**src/rtl/wide_add_sequencer_pkg.sv**
```systemverilog
// Shared definitions for the wide add/sub sequencer:
// state encoding and an index-width helper.
package wide_add_sequencer_pkg;

    typedef enum logic [1:0] {
        IDLE = 2'd0,
        RUN  = 2'd1,
        DONE = 2'd2
    } state_t;

    // Bits needed to hold an index 0..n-1 (at least 1).
    function automatic int idx_width(input int n);
        int w;
        w = 1;
        while ((1 << w) < n) begin
            w = w + 1;
        end
        return w;
    endfunction

endpackage

```
**src/rtl/wide_add_sequencer_adder.sv**
```systemverilog
// ParamAdder: purely combinational N-bit adder with carry in/out,
// shared by the wide sequencer for one chunk per cycle.
module ParamAdder #(
    parameter int N = 5
) (
    input  logic [N-1:0] a,
    input  logic [N-1:0] b,
    input  logic         cin,
    output logic [N-1:0] s,
    output logic         cout
);

    logic [N:0] full;

    assign full = {1'b0, a} + {1'b0, b} + {{N{1'b0}}, cin};
    assign s    = full[N-1:0];
    assign cout = full[N];

endmodule

```
**src/rtl/wide_add_sequencer.sv**
```systemverilog
// Chunk-serial wide adder/subtractor: drives one shared ParamAdder
// LSB chunk first, rippling the carry through a register.
module wide_add_sequencer
    import wide_add_sequencer_pkg::*;
#(
    parameter int N     = 5,
    parameter int WORDS = 4
) (
    input  logic               clk,
    input  logic               rst_n,
    input  logic               start,
    input  logic               sub,
    input  logic               cin,
    input  logic [N*WORDS-1:0] a,
    input  logic [N*WORDS-1:0] b,
    output logic               busy,
    output logic               done,
    output logic [N*WORDS-1:0] sum,
    output logic               cout
);

    localparam int W  = N * WORDS;
    localparam int IW = idx_width(WORDS);
    localparam logic [IW-1:0] LAST = IW'(WORDS - 1);

    state_t          state;
    state_t          state_n;
    logic [IW-1:0]   idx;
    logic            carry;
    logic [W-1:0]    a_reg;
    logic [W-1:0]    b_reg;
    logic [W-1:0]    sum_reg;

    logic [N-1:0]    add_a;
    logic [N-1:0]    add_b;
    logic [N-1:0]    add_s;
    logic            add_co;
    logic            accept;

    assign accept = start && ((state == IDLE) || (state == DONE));

    assign add_a = a_reg[int'(idx)*N +: N];
    assign add_b = b_reg[int'(idx)*N +: N];

    ParamAdder #(
        .N(N)
    ) u_adder (
        .a    (add_a),
        .b    (add_b),
        .cin  (carry),
        .s    (add_s),
        .cout (add_co)
    );

    always_comb begin
        state_n = state;
        unique case (state)
            IDLE: if (start) state_n = RUN;
            RUN:  if (idx == LAST) state_n = DONE;
            DONE: state_n = start ? RUN : IDLE;
            default: state_n = IDLE;
        endcase
    end

    always_ff @(posedge clk or negedge rst_n) begin
        if (!rst_n) begin
            state   <= IDLE;
            idx     <= '0;
            carry   <= 1'b0;
            a_reg   <= '0;
            b_reg   <= '0;
            sum_reg <= '0;
        end else begin
            state <= state_n;
            if (accept) begin
                a_reg   <= a;
                // Subtract as a + ~b + 1.
                b_reg   <= sub ? ~b : b;
                carry   <= sub ? 1'b1 : cin;
                idx     <= '0;
                sum_reg <= '0;
            end else if (state == RUN) begin
                sum_reg[int'(idx)*N +: N] <= add_s;
                carry <= add_co;
                if (idx != LAST) begin
                    idx <= idx + 1'b1;
                end
            end
        end
    end

    assign busy = (state == RUN);
    assign done = (state == DONE);
    assign sum  = sum_reg;
    assign cout = carry;

endmodule

```
**config.mk**
```make
export PLATFORM = ihp-sg13g2
export DESIGN_NAME = wide_add_sequencer
export DESIGN_NICKNAME = d
export VERILOG_FILES = /design/src/rtl/wide_add_sequencer_pkg.sv /design/src/rtl/wide_add_sequencer_adder.sv /design/src/rtl/wide_add_sequencer.sv
export SDC_FILE = /design/constraint.sdc
export NUM_CORES = 1
export LEC_CHECK = 0
export BUFFER_PORTS_ARGS = -buffer_cell sg13g2_buf_4
export CAP_MARGIN = 20
export CORE_AREA = 17 17 120 173
export CTS_BUF_LIST = sg13g2_buf_4 sg13g2_buf_8
export CTS_CLUSTER_SIZE = 4
export DETAILED_ROUTE_END_ITERATION = 12
export DIE_AREA = 0 0 137 190
export SLEW_MARGIN = 15
export SYNTH_ARGS = -nofsm -noshare
export SYNTH_HDL_FRONTEND = slang
export SYNTH_SLANG_ARGS = --single-unit
```
**constraint.sdc**
```tcl
create_clock -name clk -period 4 [get_ports clk]
set_clock_uncertainty 0.2 [all_clocks]
set_input_delay 0.4 -clock clk [delete_from_list [all_inputs] [get_ports clk]]
set_output_delay 0.4 -clock clk [all_outputs]
set_load 0.03 [all_outputs]
```
== Word-level counts from Yosys, hierarchy flattened ==
Index checks and enable logic that the tools add are counted.

* Multipliers: 1
* $add $sub $neg: 4
* Bitwise logic cells: 1
* Mux-type cells: 14
* Reduce and logical (&&, ||, !) cells: 7
* Eq/ne operators: 6
* Shift operators: 4

{| class="wikitable"
|+ Operators by type and width
! cell !! number
|-
| 20-bit by 32-bit indexed part select with 5-bit output || 2
|-
| 20-bit 2-to-1 mux || 3
|-
| 5-bit negator with 33-bit output || 1
|-
| 5-bit by 33-bit variable shift with 20-bit output, first input constant || 1
|-
| 5-bit by 33-bit indexed part select with 20-bit output || 1
|-
| 20-bit bitwise mux || 1
|-
| 20-bit inverter || 1
|-
| 2-bit 2-to-1 mux || 5
|-
| 5-bit by 5-bit adder with 6-bit output || 1
|-
| 6-bit by 1-bit adder with 6-bit output || 1
|-
| 2-bit case mux with 3 select lines || 1
|-
| 2-bit by 3-bit multiplier with 5-bit output, second input constant || 1
|-
| 2-bit == test, second input constant || 2
|-
| 1-bit 2-to-1 mux || 4
|-
| 2-bit inequality test, second input constant || 2
|-
| 2-bit AND reduction || 2
|-
| 2-bit nonzero test || 2
|-
| 2-bit by 1-bit adder with 2-bit output, second input constant || 1
|-
| 2-bit by 1-bit == test with 1-bit output, second input constant || 1
|-
| 2-bit zero test || 1
|-
| 2-bit by 1-bit inequality test with 1-bit output, second input constant || 1
|-
| 1-bit logical AND || 1
|-
| 1-bit logical OR || 1
|}

* Logic and storage cells: 43
* Input bits: 45
* Output and inout bits: 23
* Bits in registers: 65

== Logic depth before layout (Yosys ltp) ==
Gate-level depths: netlist of run 1.

* Depth in word-level cells: 8
* Gate-level depth with buffers: 8
* Depth with buffers taken out: 7

== Modules after synthesis ==
A second synthesis of run 1 with hierarchy kept.

* Cell total of the unflattened synthesis: 280
* Area total of the unflattened synthesis: 5869.5 µm²

{| class="wikitable"
|+ Modules (own cells, without submodules)
! module !! cells an instance !! seq. area each (µm²) !! instances !! area an instance (µm²)
|-
| wide_add_sequencer || 245 || 3184.3 || 1 || 5477.6
|-
| ParamAdder || 35 || 0.0 || 1 || 391.9
|}

== Least setup slack after synthesis of run 1 ==
No wires, ideal clock.

* Path kind: register to register
* From: reg idx[0]
* To: reg sum_reg[12] (netlist: sum[12])
* Setup slack: 2517 ps
* Period minus slack after synthesis: 1483 ps
* Data arrival time: 1156 ps
* Required time: 3674 ps
* Cell stages (with the launch flop): 9
* Buffers on the path: 2
* Library setup time: 126 ps
* Cells stage by stage: dfrbpq_1 buf_16 mux4_1 nor2_1 or3_1 and2_2 buf_8 xnor2_1 o21ai_1

* Cells in the longest elaborated chain, start to end: 8
* Elaborated cells on any way between the ends: 11
* Those cells by class: 3 x add/sub; 1 x mul; 4 x shift; 3 x mux

{| class="wikitable"
|+ RTL lines
! item !! RTL line !! text
|-
| start: declaration || wide_add_sequencer.sv:28 || <nowiki>logic [IW-1:0] idx;</nowiki>
|-
| start signal: assignment || wide_add_sequencer.sv:86 || <nowiki>idx <= idx + 1'b1;</nowiki>
|-
| 2-bit by 3-bit multiplier with 5-bit output (*) || wide_add_sequencer.sv:42, wide_add_sequencer.sv:43, wide_add_sequencer.sv:83 ||
|-
| 20-bit by 32-bit indexed part select with 5-bit output, on equally long branches || wide_add_sequencer.sv:42, wide_add_sequencer.sv:43 ||
|-
| 5-bit by 5-bit adder with 6-bit output || wide_add_sequencer_adder.sv:15 || <nowiki>assign full = {1'b0, a} + {1'b0, b} + {{N{1'b0}}, cin};</nowiki>
|-
| 6-bit by 1-bit adder with 6-bit output || wide_add_sequencer_adder.sv:15 ||
|-
| 5-bit by 33-bit indexed part select with 20-bit output || wide_add_sequencer.sv:83 || <nowiki>sum_reg[int'(idx)*N +: N] <= add_s;</nowiki>
|-
| 20-bit bitwise mux (*) || wide_add_sequencer.sv:83 ||
|-
| 20-bit 2-to-1 mux (*) || wide_add_sequencer.sv:82 || <nowiki>end else if (state == RUN) begin</nowiki>
|-
| 20-bit 2-to-1 mux (*) || wide_add_sequencer.sv:75 || <nowiki>if (accept) begin</nowiki>
|-
| end signal: indexed assignment || wide_add_sequencer.sv:83 ||
|-
| end: declaration || wide_add_sequencer.sv:32 || <nowiki>logic [W-1:0] sum_reg;</nowiki>
|}

Mark *: on every way between the ends. The rest lies on a longest branch, timed or not. The select of a mux whose other input is x is not followed.
A chain may end at the register's enable or synchronous reset.

== Final worst setup path of run 1 ==
Same ends and word-level chain as after synthesis.

==> impl_metrics.py, run 1 <==
metrics = {
    "outcome": {
        "status": "finished, violations left",
        "violations": "fanout limit",
    },
    "logic_synthesis": {
        "synth.top_cells.by_count": "65 x dfrbpq_1, 44 x o21ai_1, 40 x nand3_1",
        "synth_top_area_cell": "dfrbpq_1",
        "ys_ff_latch": 65,
        "synth_cell_types": 28,
        "postSynthCellCount": 326,
        "synth_top_area_share_pct": 50.8,
        "synth.area.top_cells": "dfrbpq_1 51%, xnor2_1 6.5%, o21ai_1 6.4%",
        "syn_area_um2": 6270,
        "mappedNetlistNets": 371,
        "ys.flop_type": "dfrbpq_1",
        "synth_most_common_cell": "dfrbpq_1",
        "yosysSeqAreaShare_pct": 50.8,
        "synth.avg_cell_area_um2": 19.2,
        "yosysWarnings": 1,
    },
    "final_layout": {
        "drive_gt1_share_pct": 20.0,
        "area_growth_syn_to_layout_pct": 22.5,
        "seq_area_um2": 3180,
        "multiInputGateArea_um2": 2720,
        "final_nets": 473,
        "fin_cells": 441,
        "fillers": 922,
        "antenna_cells": 0,
    },
    "timing": {
        "worst_slew_pin_slew_ns": 0.389,
        "drv_slew": 0,
        "clock.fmax_ghz": 0.486,
        "hold_viol": 0,
        "post-route-min-period_ns": 2.06,
        "rsz0062_at_grt": "false",
        "slew_headroom_pct": 84.5,
        "drv_fanout": 1,
        "finalSetupTns_ns": 0,
        "fin_crit_sh_pct": 51.5,
        "finalSetupViolCount": 0,
    },
    "floorplanning": {
        "coreArea_um2": 15500,
        "die_w_um": 137,
        "rows": 40,
        "num_tap_cells": 0,
        "start_util_pct": 40.4,
        "dieArea_um2": 26000,
        "die_y_um": 190,
        "io_pins": 68,
    },
    "worst_setup_path": {
        "cp-start-kind": "register",
        "reg2reg_slack_ns": 1.94,
        "rr_endpoint": "sum[12]$_DFFE_PN0P_",
        "crit-reg2reg-launch": "idx[0]$_DFFE_PN0P_",
        "path_class": "register to register",
        "crit_chain": "buf_1, mux4_1, nor2_1, or3_1, and2_2, buf_1, xnor2_1, o21ai_1",
        "crit_fanout": 8,
        "end_kind": "register",
        "slowest_stage": "mux4_1",
        "slowest_delay_ns": 0.35,
        "cp.arrival_ns": 1.96,
        "worstPathRequired_ns": 3.90,
        "reg2regPathDepth": 8,
        "cp_common_cell": "buf_1",
    },
    "placement": {
        "place_hpwl_um": 9220,
        "port_buffers": 67,
        "placed_cells": 409,
        "globalplace.congestion": 0.501,
    },
    "flow_run": {
        "cap_viol_max_count": 0,
    },
    "routing": {
        "vias": 2685,
        "post_drt_wl_per_cell_um": 26.2,
        "metal2Wirelength_um": 6500,
        "drtAntennaViolNets": 0,
        "vias_per_cell": 6.09,
        "firstDrtPassIters": 4,
        "wl_um": 11600,
        "drt_iter0_drc": 145,
        "route.metal3.wl_um": 4770,
        "metal4_length_um": 275,
        "drc": 0,
    },
    "clocking": {
        "cts_made_buffers": 17,
        "cts.sinks": 65,
        "clkTransAtPathRegs_ns": 0.03,
        "cts_resized": 0,
        "cts_setup_buffers": 0,
        "holdBufCountCts": 0,
        "clock_latency_ns": 0.23,
        "cts_tree": "done",
        "h-tree-depth": 4,
        "clockRootBuffer": "buf_8",
        "clock_path_buffers": 2,
    },
    "worst_hold_path": {
        "hold_depth": 2,
        "hp-start": "b_reg[19]$_DFFE_PN0P_",
        "holdPathEnd": "b_reg[19]$_DFFE_PN0P_",
        "min_path_type": "register to register",
    },
    "global_route": {
        "grt_start_max_net_pins": 17,
        "grt_pass1_wl_um": 18600,
        "grt_usage_pct": 6.47,
        "grt_antenna_before_repair": 0,
        "grt_pass1_vias": 2817,
        "overflow": 0,
    },
}
cell usage in the layout, fill, tap and decap left out, types with 3 or more instances in the layout:
cell type and count:
dfrbpq_1 65, a21o_1 5, nand2b_1 4, buf_1 40
nand4_1 10, mux2_1 20, o21ai_1 44, inv_1 21
and2_1 5, buf_4 67, xnor2_1 28, a221oi_1 3
nand2_1 25, nor2b_1 5, nor2_1 13, buf_8 17
nor3_1 12, nand3_1 40, mux4_1 10
worst max path at each step:
stage                             startpoint                  end  slack [ns]
final                     idx[0]$_DFFE_PN0P_  sum[12]$_DFFE_PN0P_        1.94
after global routing      idx[0]$_DFFE_PN0P_  sum[12]$_DFFE_PN0P_        1.78
after CTS                 idx[0]$_DFFE_PN0P_  sum[12]$_DFFE_PN0P_        1.95
after detailed placement  idx[0]$_DFFE_PN0P_  sum[12]$_DFFE_PN0P_        1.96
after global placement    idx[0]$_DFFE_PN0P_  sum[12]$_DFFE_PN0P_        2.02
after floorplan           idx[0]$_DFFE_PN0P_  sum[12]$_DFFE_PN0P_        2.52
stage by stage:
| step | utilization (%) | hold slack [ns] | setup slack [ns] | instance area, µm² |
|---|---|---|---|---|
| final | 49.5 | 0.0827 | 1.94 | 7680 |
| after global routing | 49.5 | 0.101 | 1.78 | 7680 |
| after CTS | 49.5 | 0.0836 | 1.95 | 7680 |
| after detailed placement | 46.4 | 0.0759 | 1.96 | 7200 |
| after global placement | 46.4 | 0.0744 | 2.02 | 7200 |
| after floorplan | - | 0.0620 | 2.52 | 6270 |
critical path: cells and delay by family (launching register included):
kind,cells,cell delay (ns)
buffers and inverters,2,0.46
multiplexers,1,0.35
XOR/XNOR,1,0.23
flip-flops,1,0.22
AO/OA/AOI/OAI,1,0.11
AND/OR/NAND/NOR,3,0.36
routing by layer:
metal / vias up / track usage, % / share of wire (%)
Metal1: 1436 / - / -
Metal2: 1204 / 17.4 / 56
Metal3: 41 / 9.42 / 41
Metal4: 4 / 0.0896 / 2.4
Metal5: - / 0 / 0.14
cells by family (layout without fill, tap and decap cells):
| logic type | after synthesis | after routing | share of synthesized area (%) |
|---|---|---|---|
| flops | 65 | 65 | 50.8 |
| mux | 30 | 30 | 11.9 |
| buf+inv | 30 | 145 | 5.87 |
| xor+xnor | 28 | 28 | 6.48 |
| compound gates | 54 | 54 | 8.44 |
| simple gates | 119 | 119 | 16.6 |
cell type report:
class | count | area share, %
repair buffers | 107 | 16.4
multi-input cells | 231 | 35.4
inverters | 6 | 0.425
flip-flops and latches | 65 | 41.4
clock inverters | 15 | 1.06
clock buffers | 17 | 5.22
Power of run 1 is left out: the tool's default activity adds up to more than one toggle a clock period on the data nets, which glitch-free logic cannot reach.
==> inputs of run 2 (changes only) <==
Settings changed: ABC_AREA set to 1, CORE_AREA 17 17 120 173 to 17 17 114 165, DIE_AREA 0 0 137 190 to 0 0 131 182.
Clock period 4 ns to 2.05 ns, I/O delays scaled along.
==> impl_metrics.py, run 2 <==
metrics = {
    "outcome": {
        "status": "finished, violations left",
        "violations": "fanout limit",
    },
    "logic_synthesis": {
        "ys_ff_latch": 65,
        "synth.avg_cell_area_um2": 17.6,
        "synth.area.top_cells": "dfrbpq_1 57%, nand2_1 7.6%, xnor2_1 6.4%",
        "synth_most_common_cell": "dfrbpq_1",
        "yosysWarnings": 1,
        "synth_top_area_cell": "dfrbpq_1",
        "synth_cell_types": 21,
        "ys.flop_type": "dfrbpq_1",
        "syn_area_um2": 5630,
        "mappedNetlistNets": 364,
        "synth_top_area_share_pct": 56.6,
        "postSynthCellCount": 319,
        "yosysSeqAreaShare_pct": 56.6,
        "synth.top_cells.by_count": "65 x dfrbpq_1, 59 x nand2_1, 31 x nor2_1",
    },
    "power": {
        "powerDensity_nw_per_um2": 747,
        "p_leak_nw": 438,
        "irDropWorstVdd_mv": 11.1,
        "power_mw": 5.87,
    },
    "timing": {
        "worst_slew_pin_slew_ns": 0.313,
        "slew_headroom_pct": 87.5,
        "post-route-min-period_ns": 1.82,
        "setup_slack_ns": 0.234,
        "clock.fmax_ghz": 0.551,
        "drv_fanout": 1,
        "finalSetupViolCount": 0,
        "fin_crit_sh_pct": 88.6,
        "whs_ns": 0.00603,
        "finalSetupTns_ns": 0,
        "hold_viol": 0,
        "rsz0062_at_grt": "false",
        "drv_slew": 0,
    },
    "worst_setup_path": {
        "cp.arrival_ns": 1.72,
        "path_class": "register to register",
        "crit_fanout": 7,
        "path_buf_inv": 2,
        "end_kind": "register",
        "slowest_delay_ns": 0.23,
        "crit_end": "sum[19]$_DFFE_PN0P_",
        "cp_common_cell": "nand2_1",
        "crit_chain": "buf_1, nand2_2, inv_2, nand2_1, nand2_1, nor2_1, xnor2_1, o21ai_1, nand2_1, nand2_2, nand2_2, nand3_1, nand3_1, nand2_1",
        "worstPathRequired_ns": 1.95,
        "rr_endpoint": "sum[19]$_DFFE_PN0P_",
        "crit-reg2reg-launch": "idx[1]$_DFFE_PN0P_",
        "crit_path_start": "idx[1]$_DFFE_PN0P_",
        "reg2regPathDepth": 14,
        "crit_family": "simple AND/OR/NAND/NOR gates",
        "reg2reg_slack_ns": 0.23,
        "slowest_stage": "dfrbpq_1",
        "cp_num_cells": 14,
        "cp-start-kind": "register",
    },
    "global_route": {
        "grt_usage_pct": 6.92,
        "grt_pass1_vias": 2801,
        "grt_pass1_wl_um": 18100,
        "grt_start_max_net_pins": 17,
        "grt_antenna_before_repair": 0,
        "overflow": 0,
    },
    "final_layout": {
        "utilization_pct": 56.7,
        "final_nets": 509,
        "fillers": 749,
        "seq_area_um2": 3180,
        "area_growth_syn_to_layout_pct": 39.7,
        "mostFrequentLayoutCell": "buf_4",
        "antenna_cells": 0,
        "drive_gt1_share_pct": 21.2,
        "multiInputGateArea_um2": 2210,
        "final_cell_mix": "68 x buf_4, 65 x dfrbpq_1, 59 x nand2_1",
    },
    "floorplanning": {
        "num_tap_cells": 0,
        "rows": 38,
        "coreArea_um2": 13900,
        "dieArea_um2": 23800,
        "die_y_um": 182,
        "start_util_pct": 40.6,
        "die_w_um": 131,
        "io_pins": 68,
    },
    "clocking": {
        "cts.sinks": 65,
        "cts_setup_buffers": 0,
        "clock_path_buffers": 2,
        "h-tree-depth": 4,
        "clkTransAtPathRegs_ns": 0.03,
        "clockRootBuffer": "buf_8",
        "clock_latency_ns": 0.22,
        "cts_made_buffers": 17,
        "cts_tree": "done",
    },
    "placement": {
        "pre_cts_ws_ns": 0.261,
        "port_buffers": 67,
        "place_hpwl_um": 8740,
        "globalplace.congestion": 0.494,
    },
    "routing": {
        "vias_per_cell": 5.37,
        "drtAntennaViolNets": 0,
        "vias": 2563,
        "post_drt_wl_per_cell_um": 23.4,
        "drt_iter0_drc": 116,
        "drc": 0,
        "wl_um": 11200,
        "firstDrtPassIters": 4,
    },
    "flow_run": {
        "cap_viol_max_count": 0,
    },
    "worst_hold_path": {
        "min_path_type": "input pin to register",
    },
}
## run 2: changes by cell type in the layout (fill, tap and decap cells not counted), sizes merged, moves of 8 or more
| cell | before | now |
|---|---|---|
| nor3 | 12 | 1 |
| o21ai | 44 | 29 |
| nand3 | 40 | 12 |
| buf | 124 | 113 |
| nand2 | 25 | 69 |
| nand4 | 10 | 0 |
| mux4 | 10 | 0 |
| inv | 21 | 36 |
| nor2 | 14 | 33 |
| a22oi | 0 | 8 |
| dlygate4sd3 | 0 | 41 |
| a21oi | 2 | 17 |
## run 2: kinds of logic (layout without fill, tap and decap cells)
group                     count (synthesis)  count (layout)  synth area share, %
DFF                                      65              65                 56.6
muxes                                    18              18                 5.80
and+or+nand+nor                         120             120                 16.8
AOI/OAI and AO/OA                        56              56                 9.47
buffers and inverters                    32             190                 4.09
xor gates and xnor gates                 28              28                 7.22
## run 2: report_power, final
part / switching [mW] / internal [mW]
Clock: 0.363 / 0.624
Sequential: 0.223 / 2.50
Combinational: 1.30 / 0.867
## run 2: worst reg2reg max path, stage by stage, from the launching register on
cell      delay (ns)
dfrbpq_1        0.23
buf_1           0.15
nand2_2         0.11
inv_2           0.11
nand2_1         0.07
nand2_1         0.04
nor2_1          0.06
xnor2_1         0.12
o21ai_1         0.15
nand2_1         0.09
nand2_2         0.05
nand2_2         0.06
nand3_1         0.09
nand3_1         0.11
nand2_1         0.05
## run 2: how the worst min path moves through the flow
stage	startpoint	endpoint	slack, ns	depth (start not counted)
6_report	b[14]	b_reg[14]$_DFFE_PN0P_	0.006	3
5_1_grt	b[14]	b_reg[14]$_DFFE_PN0P_	0.02	3
4_1_cts	b[14]	b_reg[14]$_DFFE_PN0P_	0.00005	3
3_5_place_dp	b_reg[9]$_DFFE_PN0P_	b_reg[9]$_DFFE_PN0P_	0.08	2
3_3_place_gp	sum[7]$_DFFE_PN0P_	sum[7]$_DFFE_PN0P_	0.08	2
2_1_floorplan	b_reg[11]$_DFFE_PN0P_	b_reg[11]$_DFFE_PN0P_	0.07	2
## run 2: layer usage
metal | track usage [%] | up-vias | part of all wire [%] | wire length (µm)
Metal1 | - | 1408 | - | -
Metal2 | 18.7 | 1117 | 58 | 6500
Metal3 | 10.0 | 35 | 40 | 4420
Metal4 | 0.0984 | 3 | 2.1 | 231
Metal5 | 0 | - | 0.072 | 8
## run 2: what timing repair did
item	4_1_cts	5_1_grt
endpoints found under the setup margin	0	0
hold buffers	41	0
endpoints found under the hold margin	42	0
gates resized for setup	0	0
## run 2: metrics by stage
step           std cells  area, µm²
2_1_floorplan        319       5630
3_3_place_gp         404       6710
3_5_place_dp         404       6710
4_1_cts              477       7860
5_1_grt              477       7860
6_report             477       7860
## run 2: final cells by class
type / instances / area share [%]
clock inverters: 15 / 1.04
clock buffers: 17 / 5.10
multi-input cells: 222 / 28.2
flip-flops and latches: 65 / 40.5
repair buffers: 137 / 23.7
inverters: 21 / 1.50
Power figures use the tool's default switching activity.
